<file path="config.mk">
export PLATFORM = ihp-sg13g2
export DESIGN_NAME = pmod_7seg9_3
export DESIGN_NICKNAME = d
export VERILOG_FILES = /design/src/rtl/pmod_7seg9_3.sv
export SDC_FILE = /design/constraint.sdc
export NUM_CORES = 1
export LEC_CHECK = 0
export BUFFER_PORTS_ARGS = -buffer_cell sg13g2_buf_2
export CAP_MARGIN = 20
export CELL_PAD_IN_SITES_DETAIL_PLACEMENT = 1
export CELL_PAD_IN_SITES_GLOBAL_PLACEMENT = 2
export CORE_MARGIN = 20
export CORE_UTILIZATION = 40
export CTS_BUF_LIST = sg13g2_buf_4 sg13g2_buf_8
export DETAILED_ROUTE_END_ITERATION = 7
export PLACE_DENSITY = 0.76
export REMOVE_ABC_BUFFERS = 1
export SLEW_MARGIN = 20
export SYNTH_ARGS = -nofsm -noshare
export SYNTH_HDL_FRONTEND = slang
export SYNTH_SLANG_ARGS = --single-unit
</file>
<file path="constraint.sdc">
create_clock -name clk -period 1.9 [get_ports clk]
set_input_delay 0.19 -clock clk [delete_from_list [all_inputs] [get_ports clk]]
set_output_delay 0.19 -clock clk [all_outputs]
set_load 0.1 [all_outputs]
</file>
<file path="src/rtl/pmod_7seg9_3.sv">
// TM1640 demo driver: BCD down counter and up counter shown as [dddd]-[uuuu]
// on a 9-digit 7-segment PMOD, refreshed on every 10 Hz count tick.
module pmod_7seg9_3 #(
  parameter int         CLK_FREQ = 100_000_000,
  parameter int         TM_DIV   = 2,
  parameter logic [2:0] BRIGHT   = 3'd7
) (
  input  logic clk,
  input  logic rst,
  output logic tm_clk,
  output logic tm_din,
  output logic debug_led
);

  localparam int TICK_N = CLK_FREQ / 10;
  localparam int TICK_W = (TICK_N > 1) ? $clog2(TICK_N) : 1;
  localparam int DIV_W  = (TM_DIV > 1) ? $clog2(TM_DIV) : 1;
  localparam logic [TICK_W-1:0] TICK_LAST = TICK_W'(TICK_N - 1);
  localparam logic [DIV_W-1:0]  DIV_LAST  = DIV_W'(TM_DIV - 1);

  typedef enum logic [2:0] {
    S_IDLE, S_START, S_BIT_LO, S_BIT_HI, S_STOP_LO, S_STOP_HI, S_STOP_END
  } state_t;

  logic [TICK_W-1:0] tick_cnt;
  logic              tick;
  logic [3:0]        u_th, u_hu, u_te, u_on;
  logic [3:0]        d_th, d_hu, d_te, d_on;

  state_t            state;
  logic              pending;
  logic [DIV_W-1:0]  div_cnt;
  logic [1:0]        tx;
  logic [3:0]        byte_idx;
  logic [2:0]        bit_idx;
  logic [31:0]       snap;
  logic [7:0]        cur_byte, nxt_byte;
  logic [3:0]        last_idx;
  logic              step_done;

  function automatic logic [7:0] seg(input logic [3:0] v);
    logic [7:0] s;
    case (v)
      4'd0: s = 8'h3F;
      4'd1: s = 8'h06;
      4'd2: s = 8'h5B;
      4'd3: s = 8'h4F;
      4'd4: s = 8'h66;
      4'd5: s = 8'h6D;
      4'd6: s = 8'h7D;
      4'd7: s = 8'h07;
      4'd8: s = 8'h7F;
      4'd9: s = 8'h6F;
      default: s = 8'h00;
    endcase
    return s;
  endfunction

  // Byte idx of transaction t: T1 data command, T2 address + 9 digits, T3 display control
  function automatic logic [7:0] frame_byte(input logic [1:0] t, input logic [3:0] idx,
                                            input logic [31:0] s);
    logic [7:0] b;
    b = 8'h00;
    if (t == 2'd0) b = 8'h40;
    else if (t == 2'd2) b = 8'h88 | {5'd0, BRIGHT};
    else begin
      case (idx)
        4'd0: b = 8'hC0;
        4'd1: b = seg(s[31:28]);
        4'd2: b = seg(s[27:24]);
        4'd3: b = seg(s[23:20]);
        4'd4: b = seg(s[19:16]);
        4'd5: b = 8'h40;
        4'd6: b = seg(s[15:12]);
        4'd7: b = seg(s[11:8]);
        4'd8: b = seg(s[7:4]);
        4'd9: b = seg(s[3:0]);
        default: b = 8'h00;
      endcase
    end
    return b;
  endfunction

  assign tick      = (tick_cnt == TICK_LAST);
  assign step_done = (div_cnt == DIV_LAST);
  assign cur_byte  = frame_byte(tx, byte_idx, snap);
  assign nxt_byte  = frame_byte(tx, byte_idx + 4'd1, snap);
  assign last_idx  = (tx == 2'd1) ? 4'd9 : 4'd0;

  always_ff @(posedge clk or negedge rst) begin
    if (!rst) begin
      tick_cnt  <= '0;
      debug_led <= 1'b0;
      {u_th, u_hu, u_te, u_on} <= 16'h0000;
      {d_th, d_hu, d_te, d_on} <= 16'h9999;
    end else if (tick) begin
      tick_cnt  <= '0;
      debug_led <= ~debug_led;
      // BCD ripple carry on the up counter
      if (u_on != 4'd9) u_on <= u_on + 4'd1;
      else begin
        u_on <= 4'd0;
        if (u_te != 4'd9) u_te <= u_te + 4'd1;
        else begin
          u_te <= 4'd0;
          if (u_hu != 4'd9) u_hu <= u_hu + 4'd1;
          else begin
            u_hu <= 4'd0;
            u_th <= (u_th != 4'd9) ? u_th + 4'd1 : 4'd0;
          end
        end
      end
      // BCD ripple borrow on the down counter
      if (d_on != 4'd0) d_on <= d_on - 4'd1;
      else begin
        d_on <= 4'd9;
        if (d_te != 4'd0) d_te <= d_te - 4'd1;
        else begin
          d_te <= 4'd9;
          if (d_hu != 4'd0) d_hu <= d_hu - 4'd1;
          else begin
            d_hu <= 4'd9;
            d_th <= (d_th != 4'd0) ? d_th - 4'd1 : 4'd9;
          end
        end
      end
    end else begin
      tick_cnt <= tick_cnt + 1'b1;
    end
  end

  // Each line step is held for TM_DIV clocks; outputs change only on step transitions
  always_ff @(posedge clk or negedge rst) begin
    if (!rst) begin
      state    <= S_IDLE;
      pending  <= 1'b1;
      tm_clk   <= 1'b1;
      tm_din   <= 1'b1;
      div_cnt  <= '0;
      tx       <= 2'd0;
      byte_idx <= 4'd0;
      bit_idx  <= 3'd0;
      snap     <= '0;
    end else begin
      case (state)
        S_IDLE: begin
          div_cnt <= '0;
          if (pending) begin
            pending  <= 1'b0;
            snap     <= {d_th, d_hu, d_te, d_on, u_th, u_hu, u_te, u_on};
            tx       <= 2'd0;
            byte_idx <= 4'd0;
            tm_din   <= 1'b0;
            state    <= S_START;
          end
        end
        default: begin
          if (!step_done) div_cnt <= div_cnt + 1'b1;
          else begin
            div_cnt <= '0;
            case (state)
              S_START: begin
                bit_idx <= 3'd0;
                tm_clk  <= 1'b0;
                tm_din  <= cur_byte[0];
                state   <= S_BIT_LO;
              end
              S_BIT_LO: begin
                tm_clk <= 1'b1;
                state  <= S_BIT_HI;
              end
              S_BIT_HI: begin
                tm_clk <= 1'b0;
                if (bit_idx != 3'd7) begin
                  bit_idx <= bit_idx + 3'd1;
                  tm_din  <= cur_byte[bit_idx + 3'd1];
                  state   <= S_BIT_LO;
                end else if (byte_idx != last_idx) begin
                  byte_idx <= byte_idx + 4'd1;
                  bit_idx  <= 3'd0;
                  tm_din   <= nxt_byte[0];
                  state    <= S_BIT_LO;
                end else begin
                  tm_din <= 1'b0;
                  state  <= S_STOP_LO;
                end
              end
              S_STOP_LO: begin
                tm_clk <= 1'b1;
                state  <= S_STOP_HI;
              end
              S_STOP_HI: begin
                tm_din <= 1'b1;
                state  <= S_STOP_END;
              end
              S_STOP_END: begin
                if (tx == 2'd2) state <= S_IDLE;
                else begin
                  tx       <= tx + 2'd1;
                  byte_idx <= 4'd0;
                  tm_din   <= 1'b0;
                  state    <= S_START;
                end
              end
              default: state <= S_IDLE;
            endcase
          end
        end
      endcase
      // A tick always wins over the frame start clearing the flag
      if (tick) pending <= 1'b1;
    end
  end

endmodule

</file>
==> results of run 1 <==
-- how the worst max path moves through the flow --
stage / start / endpoint / slack (ps) / depth (start not counted)
floorplan: state[1]$_DFFE_PN0P_ / byte_idx[3]$_DFFE_PN0P_ / 100 / 5
global placement: tick_cnt[0]$_DFF_PN0_ / d_th[0]$_DFFE_PN1P_ / 130 / 7
detailed placement: tick_cnt[0]$_DFF_PN0_ / d_th[0]$_DFFE_PN1P_ / 70 / 7
CTS: tick_cnt[0]$_DFF_PN0_ / d_th[0]$_DFFE_PN1P_ / 50 / 7
global route: tick_cnt[0]$_DFF_PN0_ / d_th[0]$_DFFE_PN1P_ / -30 / 8
finish: tick_cnt[0]$_DFF_PN0_ / d_th[0]$_DFFE_PN1P_ / 150 / 8
-- per-layer routing --
layer | part of all wire (%) | wire length, um | vias up | track usage [%]
Metal2 | 54 | 12410 | 2670 | 17.54
Metal1 | - | - | 2947 | -
Metal5 | 0.19 | 45 | - | 0
Metal4 | 1.6 | 381 | 4 | 0
Metal3 | 44 | 10270 | 59 | 11.49
-- critical path, stage by stage, from the launching register on --
cell	delay [ps]
dfrbpq_1	230
and4_1	210
and4_1	260
nand4_1	180
nor4_2	250
nand4_1	190
buf_4	130
nand2b_1	90
xnor2_1	90
-- cell families (layout without fill, tap and decap cells) --
group / count (synthesis) / count (layout) / synth area share (%)
buffers and inverters: 121 / 156 / 6.867
multiplexers: 9 / 9 / 1.383
AO/OA/AOI/OAI: 192 / 192 / 15.98
flip-flops: 105 / 105 / 43.55
XOR/XNOR: 45 / 45 / 5.530
AND/OR/NAND/NOR: 351 / 351 / 26.68
-- final cells by class --
class	count	area (um2)	share of cell area [%]
flip-flops and latches	105	5144	41.62
clock inverters	7	38.10	0.3083
repair buffers	80	624.2	5.051
inverters	52	283.0	2.290
multi-input cells	597	5868	47.48
clock buffers	17	401.0	3.245
-- layout by cell type, fill, tap and decap left out --
cell type    n
a21o_1      24
a21oi_1     41
a221oi_1     3
a22oi_1     24
and2_1      18
and3_1       3
and4_1       5
and4_2       1
buf_1       65
buf_2       12
buf_4        3
buf_8       17
dfrbpq_1   105
inv_1       59
mux2_1       9
nand2_1     73
nand2b_1    47
nand3_1     20
nand3b_1     3
nand4_1     30
nor2_1      70
nor2b_1     16
nor3_1      24
nor3_2       4
nor4_1      12
nor4_2       3
o21ai_1    100
or2_1       13
or2_2        1
or3_1        4
or4_1        4
xnor2_1     28
xor2_1      17
-- metrics by stage --
step                      cell area (um2)  setup TNS, ps  setup WS (ps)  utilization [%]
after CTS                           12320              0          46.12            43.21
after global routing                12360         -71.98         -27.71            43.36
after floorplan                     11280              0          97.65                -
after global placement              11880              0          129.4            41.67
after detailed placement            11880              0          69.27            41.67
final                               12360              0          146.7            43.36
-- power by group through the flow --
| stage | sequential [mW] | combinational (mW) | clock, mW |
|---|---|---|---|
| after global placement | 2.97 | 0.0378 | 0 |
| final | 2.93 | 0.0384 | 1.24 |
| after detailed placement | 2.97 | 0.0393 | 0 |
| after floorplan | 2.97 | 0.0000754 | 0 |
| after CTS | 2.93 | 0.0396 | 1.27 |
| after global routing | 2.93 | 0.0428 | 1.34 |
-- timing repair --
action / 4_1_cts / 5_1_grt
gates resized for setup: 0 / 3
hold buffers: 0 / 0
setup endpoints to repair: 0 / 12
setup buffers: 0 / 3
==> results by group, run 1 <==
Outcome
  • Status: complete, but fails checks
  • Failing checks: fanout limit

Pwr
  • Logic gate share of total power: 0.9%
  • Sw Ratio: 14.29%
  • Clock power frac: 29.4%
  • Flop pwr share: 69.7%
  • Sw Pwr: 0.6015 mW
  • VDD IR max: 5907 uV
  • Power Total: 4.208 mW
  • Leakage Power: 973.5 nW
  • Cell-internal power: 3.606 mW
  • PD cells: 340.5 nW/um2

Floorplan
  • Die W: 211.8 um
  • I/O pin cnt: 5
  • Die footprint: 44880 um2
  • Die Y: 211.8 um
  • Initial Util: 41.44%
  • Rows: 44
  • Tapcell Cnt: 0
  • Core box area: 28500 um2

Setup path
  • Worst r2r path cells: 8
  • R2R Path Start: tick_cnt[0]$_DFF_PN0_
  • WP data required: 2020 ps
  • Startpoint Class: register
  • Crit Path Class: register to register
  • Worst Setup End Kind: register
  • Reg2reg end: d_th[0]$_DFFE_PN1P_
  • R2r setup slk: 150 ps
  • Data arrival time of the critical path: 1870 ps
  • Crit-path max FO: 6

Synthesis
  • Synth area leaders: dfrbpq_1 44%, o21ai_1 7.7%, nand2_1 4.5%
  • Synth area leader: dfrbpq_1
  • Seq/Total Area, Yosys: 43.55%
  • Post-synth cell types: 31
  • Top FF cell, synth: dfrbpq_1
  • Post-Syn Area: 11810 um2
  • Yosys top cell area share: 43.55%
  • Most frequent cell after synthesis: dfrbpq_1
  • Gate Count Post-Synth: 823
  • Syn avg cell area: 14.35 um2
  • Yosys warning total: 1
  • Yosys reg bits: 105
  • List of most frequent post-synthesis cells: 105 x dfrbpq_1, 100 x o21ai_1, 73 x nand2_1

Finish
  • Final net count: 855
  • Largest register FFs: 32
  • Area Overhead vs Synth: 4.624%
  • Most flops, register: snap
  • Largest regs: snap (32), tick_cnt (24)
  • Post-Layout Cell Count: 858
  • Share of layout cells above drive strength 1: 4.779%
  • Filler cell count: 2050
  • Diode count: 0

Placement
  • IO Port Bufs: 4
  • RePlAce Congestion: 0.4602
  • Dpl hpwl: 18250 um
  • Placed cells: 831

Global routing
  • Global router's overall resource usage: 7.091%
  • Initial antenna violation count: 0
  • GRT Residual Overflow: 0
  • First-pass GRT wire length: 37450 um
  • Largest net degree at the start of global routing: 17
  • Number of global-route vias before repair: 5851

STA
  • Maximum clock rate: 570.4 MHz
  • Hold Violations, Final: 0
  • Tmin final: 1753 ps
  • Fin crit share: 92.28%
  • Worst relative slew slack: 87.48%
  • Worst hold slack: 279.3 ps
  • Slew @ Worst Pin: 313.8 ps
  • Slew Viols, Final: 0
  • Final-report setup violation count: 0
  • Clock Skew: 10.06 ps
  • Max-fanout violation count: 1

Clock network
  • Clock Latency Late Sink: 240 ps
  • Clock Path Buffers: 2
  • CTS tree: built
  • Sinks on Clock Net: 105
  • Clock Root Buffer: buf_8
  • CTS Buf Count: 17
  • Htree depth: 4
  • Clock-pin transition on the worst setup and hold timing paths: 30 ps

Min path
  • HP Class: register to register
  • Hold EP: tick_cnt[6]$_DFF_PN0_
  • Hold_sp: tick_cnt[6]$_DFF_PN0_
  • Hold Crit Depth: 1

Flow run
  • Max_cap viols: 0

Routing
  • Vias per cell: 6.620
  • WL/cell: 26.92 um
  • Residual DRC: 0
  • DRT iter0 DRCs: 240
  • Drt first pass iters: 4
  • Final wirelength: 23100 um
  • Post-route ant nets: 0
  • Vias: 5680
(Power assumes the default switching activity.)
==> inputs of run 2 (changes only) <==
- ABC_AREA: unset -> 1
- PLACE_DENSITY: 0.76 -> 0.77
- SKIP_LAST_GASP: unset -> 1
==> results by group, run 2 <==
Outcome
  • Status: complete, but fails checks (unchanged)
  • Failing checks: fanout limit (unchanged)

Finish
  • Filler cell count: 1962 (was 2050)
  • Final net count: 866 (was 855)
  • Multi-input combinational cell area: 5057 um2 (was 5868 um2)
  • Most flops, register: snap (unchanged)
  • Most frequent cells in the layout: 122 x nand2_1, 121 x inv_1, 105 x dfrbpq_1 (was 105 x dfrbpq_1, 100 x o21ai_1, 73 x nand2_1)
  • Largest register FFs: 32 (unchanged)
  • Area Overhead vs Synth: 7.042% (was 4.624%)
  • Largest regs: snap (32), tick_cnt (24) (unchanged)
  • Commonest non-fill, non-tap cell in the layout: nand2_1 (was dfrbpq_1)
  • Storage element area: 5144 um2 (unchanged)
  • Diode count: 0 (unchanged)
  • Share of layout cells above drive strength 1: 4.603% (was 4.779%)

Synthesis
  • Syn avg cell area: 13.74 um2 (was 14.35 um2)
  • Most frequent cell after synthesis: nand2_1 (was dfrbpq_1)
  • List of most frequent post-synthesis cells: 122 x nand2_1, 114 x inv_1, 105 x dfrbpq_1 (was 105 x dfrbpq_1, 100 x o21ai_1, 73 x nand2_1)
  • Post-synth cell types: 28 (was 31)
  • Yosys warning total: 1 (unchanged)
  • Synth area leader: dfrbpq_1 (unchanged)
  • Post-Syn Area: 10980 um2 (was 11810 um2)
  • Gate Count Post-Synth: 799 (was 823)
  • Top FF cell, synth: dfrbpq_1 (unchanged)
  • Yosys top cell area share: 46.87% (was 43.55%)
  • Yosys reg bits: 105 (unchanged)
  • Seq/Total Area, Yosys: 46.87% (was 43.55%)
  • Synth area leaders: dfrbpq_1 47%, nand2_1 8.1%, o21ai_1 6.9% (was dfrbpq_1 44%, o21ai_1 7.7%, nand2_1 4.5%)

Clock network
  • Clock Latency Late Sink: 240 ps (about the same)
  • Clock-pin transition on the worst setup and hold timing paths: 30 ps (about the same)
  • CTS tree: built (unchanged)
  • Clock Root Buffer: buf_8 (unchanged)
  • Sinks on Clock Net: 105 (unchanged)
  • Clock Path Buffers: 2 (unchanged)
  • CTS Buf Count: 17 (unchanged)
  • Htree depth: 4 (unchanged)

Routing
  • Drt first pass iters: 4 (unchanged)
  • DRT iter0 DRCs: 270 (was 240)
  • Final wirelength: 21690 um (was 23100 um)
  • Residual DRC: 0 (unchanged)
  • WL/cell: 24.96 um (was 26.92 um)
  • Vias: 5414 (was 5680)
  • Vias per cell: 6.230 (was 6.620)
  • Post-route ant nets: 0 (unchanged)

Global routing
  • Largest net degree at the start of global routing: 17 (unchanged)
  • First-pass GRT wire length: 34910 um (was 37450 um)
  • Global router's overall resource usage: 7.080% (was 7.091%)
  • Number of global-route vias before repair: 5652 (was 5851)
  • Initial antenna violation count: 0 (unchanged)
  • GRT Residual Overflow: 0 (unchanged)

Pwr
  • Leakage Power: 896.5 nW (was 973.5 nW)
  • PD cells: 357.3 nW/um2 (was 340.5 nW/um2)
  • VDD IR max: 7678 uV (was 5907 uV)
  • Power Total: 4.198 mW (was 4.208 mW)

Setup path
  • Startpoint Class: register (unchanged)
  • Top delay family on crit path: simple AND/OR/NAND/NOR gates (unchanged)
  • Crit Path Class: register to register (unchanged)
  • Crit-path max FO: 4 (was 6)
  • CP bufs+invs: 1 (unchanged)
  • Worst Setup End Kind: register (unchanged)
  • Data arrival time of the critical path: 1900 ps (was 1870 ps)
  • Slowest Stage Delay on Critical Path: 230 ps (was 260 ps)
  • Crit-path cells: nand3_1, nor3_2, nand4_1, buf_2, nor3_2, nand4_1, nor3_2, nand4_1, xnor2_1 (was and4_1, and4_1, nand4_1, nor4_2, nand4_1, buf_4, nand2b_1, xnor2_1)
  • Slowest CP cell: nand4_1 (was and4_1)
  • WP data required: 2020 ps (about the same)

Floorplan
  • Die Y: 205.6 um (was 211.8 um)
  • Die footprint: 42290 um2 (was 44880 um2)
  • Die W: 205.6 um (was 211.8 um)
  • I/O pin cnt: 5 (unchanged)
  • Initial Util: 40.89% (was 41.44%)
  • Rows: 43 (was 44)
  • Core box area: 26840 um2 (was 28500 um2)
  • Tapcell Cnt: 0 (unchanged)

STA
  • Maximum clock rate: 561.7 MHz (was 570.4 MHz)
  • Max-fanout violation count: 1 (unchanged)
  • Clock Skew: 12.48 ps (was 10.06 ps)
  • Slew Viols, Final: 0 (unchanged)
  • Fin crit share: 93.70% (was 92.28%)
  • Setup TNS: 0 ps (unchanged)
  • Tmin final: 1780 ps (was 1753 ps)
  • Hold Violations, Final: 0 (unchanged)
  • Slew @ Worst Pin: 304.7 ps (was 313.8 ps)
  • Worst relative slew slack: 87.85% (was 87.48%)
  • Final-report setup violation count: 0 (unchanged)

Min path
  • HP Class: primary input to asynchronous set/reset pin (was register to register)

Placement
  • Dpl hpwl: 17330 um (was 18250 um)
  • RePlAce Congestion: 0.4632 (was 0.4602)
  • IO Port Bufs: 4 (unchanged)

Flow run
  • Max_cap viols: 0 (unchanged)
run 2: cell count changes in the layout (fill, tap and decap cells not counted), sizes merged, moves of 16 or more:
| cell | before | now |
|---|---|---|
| inv | 59 | 123 |
| nand2b | 47 | 14 |
| and2 | 18 | 2 |
| buf | 97 | 80 |
| a21o | 24 | 0 |
| a21oi | 41 | 60 |
| a22oi | 24 | 3 |
| nor2 | 70 | 98 |
| nand2 | 73 | 124 |
| nand3 | 20 | 43 |
| o21ai | 100 | 84 |
run 2: final timing paths:
check                                 startpoint                     end  slack [ps]  depth (start not counted)
min in group clk           tick_cnt[3]$_DFF_PN0_   tick_cnt[3]$_DFF_PN0_         280                          1
min reg2reg                tick_cnt[3]$_DFF_PN0_   tick_cnt[3]$_DFF_PN0_         280                          1
max reg2reg                tick_cnt[0]$_DFF_PN0_  tick_cnt[21]$_DFF_PN0_         120                          9
max                        tick_cnt[0]$_DFF_PN0_  tick_cnt[21]$_DFF_PN0_         120                          9
min                                          rst  tick_cnt[19]$_DFF_PN0_         180                          1
max in group asynchronous                    rst    snap[22]$_DFFE_PN0P_        1100                          4
run 2: layer usage:
| metal | GRT usage (%) | wire [um] | vias to the layer above |
|---|---|---|---|
| Metal1 | - | - | 2829 |
| Metal2 | 18.66 | 12400 | 2530 |
| Metal4 | 0 | 240 | 0 |
| Metal3 | 10.60 | 9057 | 55 |
| Metal5 | 0 | 0 | - |
run 2: layout make-up:
| class | count | share of cell area [%] |
|---|---|---|
| inverter | 116 | 5.405 |
| clock buffer | 17 | 3.413 |
| sequential | 105 | 43.78 |
| multi-input combinational | 561 | 43.04 |
| timing repair buffer | 63 | 4.031 |
| clock inverter | 7 | 0.3243 |
run 2: cells by family (layout without fill, tap and decap cells):
logic type / count (synthesis) / in the layout / synth area share [%]
flip-flops: 105 / 105 / 46.87
multiplexers: 1 / 1 / 0.1653
buffers and inverters: 133 / 203 / 7.092
XOR/XNOR: 39 / 39 / 5.158
AND/OR/NAND/NOR: 374 / 374 / 28.52
AO/OA/AOI/OAI: 147 / 147 / 12.20
run 2: repair_timing:
| action | 4_1_cts | 5_1_grt |
|---|---|---|
| endpoints found under the setup margin | 0 | 19 |
| hold buffers | 0 | 0 |
| gates resized for setup | 0 | 3 |
| setup buffers | 0 | 11 |
run 2: report_power, final:
| part | internal, mW | total (mW) | switching, mW |
|---|---|---|---|
| Combinational | 0.00662 | 0.0372 | 0.0305 |
| Clock | 0.664 | 1.23 | 0.561 |
| Sequential | 2.94 | 2.94 | 0 |
run 2: metrics by stage:
step,area (um2),hold slack [ps],instances,util (%),setup WS (ps)
detailed placement,11220,278.3,834,41.80,77.47
CTS,11660,168.9,858,43.44,51.50
global placement,11220,270.9,834,41.80,178.8
global route,11750,149.9,869,43.77,-21.08
finish,11750,178.2,869,43.77,119.8
floorplan,10830,259.0,782,-,-894.9
==> inputs of run 3 (changes only) <==
- CORE_ASPECT_RATIO: unset -> 0.7
==> results by group, run 3 (synthesized netlist as in run 2, its figures left out) <==
Setup path
  • Crit Path Class: register to register (unchanged)
  • Worst Setup End Kind: register (unchanged)
  • Startpoint Class: register (unchanged)
  • Data arrival time of the critical path: 1840 ps (was 1900 ps)
  • R2r setup slk: 170 ps (was 120 ps)
  • WP data required: 2010 ps (was 2020 ps)
  • Crit-path max FO: 4 (unchanged)

Finish
  • Post-Layout Cell Count: 865 (was 869)
  • Largest register FFs: 32 (unchanged)
  • Final Cell Area: 11750 um2 (about the same)
  • Share of layout cells above drive strength 1: 5.665% (was 4.603%)
  • Diode count: 0 (unchanged)
  • Most flops, register: snap (unchanged)
  • Area Overhead vs Synth: 7.092% (was 7.042%)
  • Filler cell count: 1889 (was 1962)
  • Largest regs: snap (32), tick_cnt (24) (unchanged)
  • Most frequent cells in the layout: 122 x nand2_1, 120 x inv_1, 105 x dfrbpq_1 (was 122 x nand2_1, 121 x inv_1, 105 x dfrbpq_1)
  • Commonest non-fill, non-tap cell in the layout: nand2_1 (unchanged)
  • Final net count: 862 (was 866)

Routing
  • Vias: 5294 (was 5414)
  • Final wirelength: 22150 um (was 21690 um)
  • Drt first pass iters: 5 (was 4)
  • Post-route ant nets: 0 (unchanged)
  • DRT iter0 DRCs: 148 (was 270)
  • WL/cell: 25.61 um (was 24.96 um)
  • Vias per cell: 6.120 (was 6.230)
  • Residual DRC: 0 (unchanged)

STA
  • Worst hold slack: 214.7 ps (was 178.2 ps)
  • RSZ-0062 raised after global routing: no
  • Clock Skew: 6.906 ps (was 12.48 ps)
  • Worst setup margin: 171.8 ps (was 119.8 ps)
  • Slew Viols, Final: 0 (unchanged)
  • Maximum clock rate: 578.7 MHz (was 561.7 MHz)
  • Slew @ Worst Pin: 448.1 ps (was 304.7 ps)
  • Worst relative slew slack: 82.13% (was 87.85%)
  • Final-report setup violation count: 0 (unchanged)
  • Fin crit share: 90.96% (was 93.70%)
  • Tmin final: 1728 ps (was 1780 ps)
  • Hold Violations, Final: 0 (unchanged)
  • Max-fanout violation count: 1 (unchanged)

Floorplan
  • Rows: 35 (was 43)
  • Die W: 238.0 um (was 205.6 um)
  • I/O pin cnt: 5 (unchanged)
  • Tapcell Cnt: 0 (unchanged)
  • Core box area: 26160 um2 (was 26840 um2)
  • Die Y: 178.6 um (was 205.6 um)
  • Die footprint: 42500 um2 (was 42290 um2)
  • Initial Util: 41.95% (was 40.89%)

Outcome
  • Status: complete, but fails checks (unchanged)
  • Failing checks: fanout limit (unchanged)

Placement
  • Placed cell area: 11220 um2 (about the same)
  • Dpl hpwl: 17990 um (was 17330 um)
  • IO Port Bufs: 4 (unchanged)
  • Placed cells: 833 (was 834)
  • RePlAce Congestion: 0.4722 (was 0.4632)
  • Pre-CTS WS: 60.06 ps (was 77.47 ps)

Clock network
  • Clock-pin transition on the worst setup and hold timing paths: 40 ps (was 30 ps)
  • Sinks on Clock Net: 105 (unchanged)
  • Clock Latency Late Sink: 240 ps (about the same)
  • Clock Root Buffer: buf_8 (unchanged)
  • Number of hold buffers added after CTS: 0 (unchanged)
  • Htree depth: 4 (unchanged)
  • Clock Path Buffers: 2 (unchanged)
  • CTS Buf Count: 17 (unchanged)
  • CTS tree: built (unchanged)

Pwr
  • PD cells: 358.0 nW/um2 (was 357.3 nW/um2)
  • Clock power frac: 29.4% (was 29.2%)
  • Flop pwr share: 69.7% (was 69.9%)
  • Power Total: 4.208 mW (was 4.198 mW)
  • Logic gate share of total power: 0.9% (about the same)
  • Sw Pwr: 0.6014 mW (was 0.5913 mW)
  • Leakage Power: 862.3 nW (was 896.5 nW)
  • Cell-internal power: 3.606 mW (about the same)
  • VDD IR max: 7414 uV (was 7678 uV)
  • Sw Ratio: 14.29% (was 14.09%)

Min path
  • HP Class: primary input to asynchronous set/reset pin (unchanged)

Global routing
  • First-pass GRT wire length: 35670 um (was 34910 um)
  • Global router's overall resource usage: 7.145% (was 7.080%)
  • GRT Residual Overflow: 0 (unchanged)
  • Number of global-route vias before repair: 5768 (was 5652)
  • Largest net degree at the start of global routing: 17 (unchanged)
  • Initial antenna violation count: 0 (unchanged)

Flow run
  • Max_cap viols: 0 (unchanged)
==> run 3: changes by cell type in the layout (fill, tap and decap cells not counted) <==
cell	delta
buf_2	+4
nor2b_1	-1
inv_1	-1
nor2_2	+1
nor4_2	+1
nor3_1	-1
nor3_2	+1
nor2_1	-1
buf_1	-8
nor2b_2	+1
nor4_1	-1
inv_2	+1
==> run 3: area by class of cell <==
class | count | area [um2] | share of cell area [%]
multi-input cells | 561 | 5082 | 43.24
inverters | 116 | 636.9 | 5.418
clock inverters | 7 | 38.10 | 0.3242
flip-flops and latches | 105 | 5144 | 43.76
clock buffers | 17 | 401.0 | 3.412
repair buffers | 59 | 451.8 | 3.844
==> run 3: path summary, 6_finish.rpt <==
check                           cells after the start                      end             startpoint
min in group clk                                    1    debug_led$_DFFE_PN0P_  debug_led$_DFFE_PN0P_
worst min register to register                      1    debug_led$_DFFE_PN0P_  debug_led$_DFFE_PN0P_
worst max register to register                      9   tick_cnt[21]$_DFF_PN0_  tick_cnt[0]$_DFF_PN0_
worst max-delay path                                9   tick_cnt[21]$_DFF_PN0_  tick_cnt[0]$_DFF_PN0_
max in group asynchronous                           3  byte_idx[2]$_DFFE_PN0P_                    rst
worst min-delay path                                1     snap[22]$_DFFE_PN0P_                    rst
==> run 3: metal layers <==
metal / track usage, % / routed length, um / vias up
Metal2: 15.19 / 10370 / 2451
Metal4: 0 / 85 / 2
Metal5: 0 / 2 / -
Metal1: - / - / 2816
Metal3: 13.52 / 11700 / 25
==> run 3: power by group through the flow <==
stage | registers [mW] | clock network (mW) | logic, mW
finish | 2.93 | 1.24 | 0.0373
global route | 2.93 | 1.34 | 0.0423
CTS | 2.93 | 1.27 | 0.0392
detailed placement | 2.97 | 0 | 0.0391
global placement | 2.97 | 0 | 0.0374
floorplan | 2.97 | 0 | 0.0000677
==> run 3: per-stage QoR <==
| stage | utilization (%) | setup TNS, ps |
|---|---|---|
| after floorplan | - | -16220 |
| after global placement | 42.87 | 0 |
| after detailed placement | 42.87 | 0 |
| after CTS | 44.55 | 0 |
| after global routing | 44.92 | 0 |
| final | 44.92 | 0 |
==> run 3: critical path, stage by stage (launching register included) <==
cell and delay (ps):
dfrbpq_1 220, nand3_1 170, nor3_2 190, nand4_1 150, buf_2 120, nor3_2 110
nand4_1 180, nor3_2 150, nand4_1 180, xnor2_1 140
==> run 3: what timing repair did <==
action / in CTS / in global routing
gates resized for setup: 0 / 8
setup buffers: 0 / 8
hold endpoints to repair: 0 / 0
endpoints found under the setup margin: 0 / 32
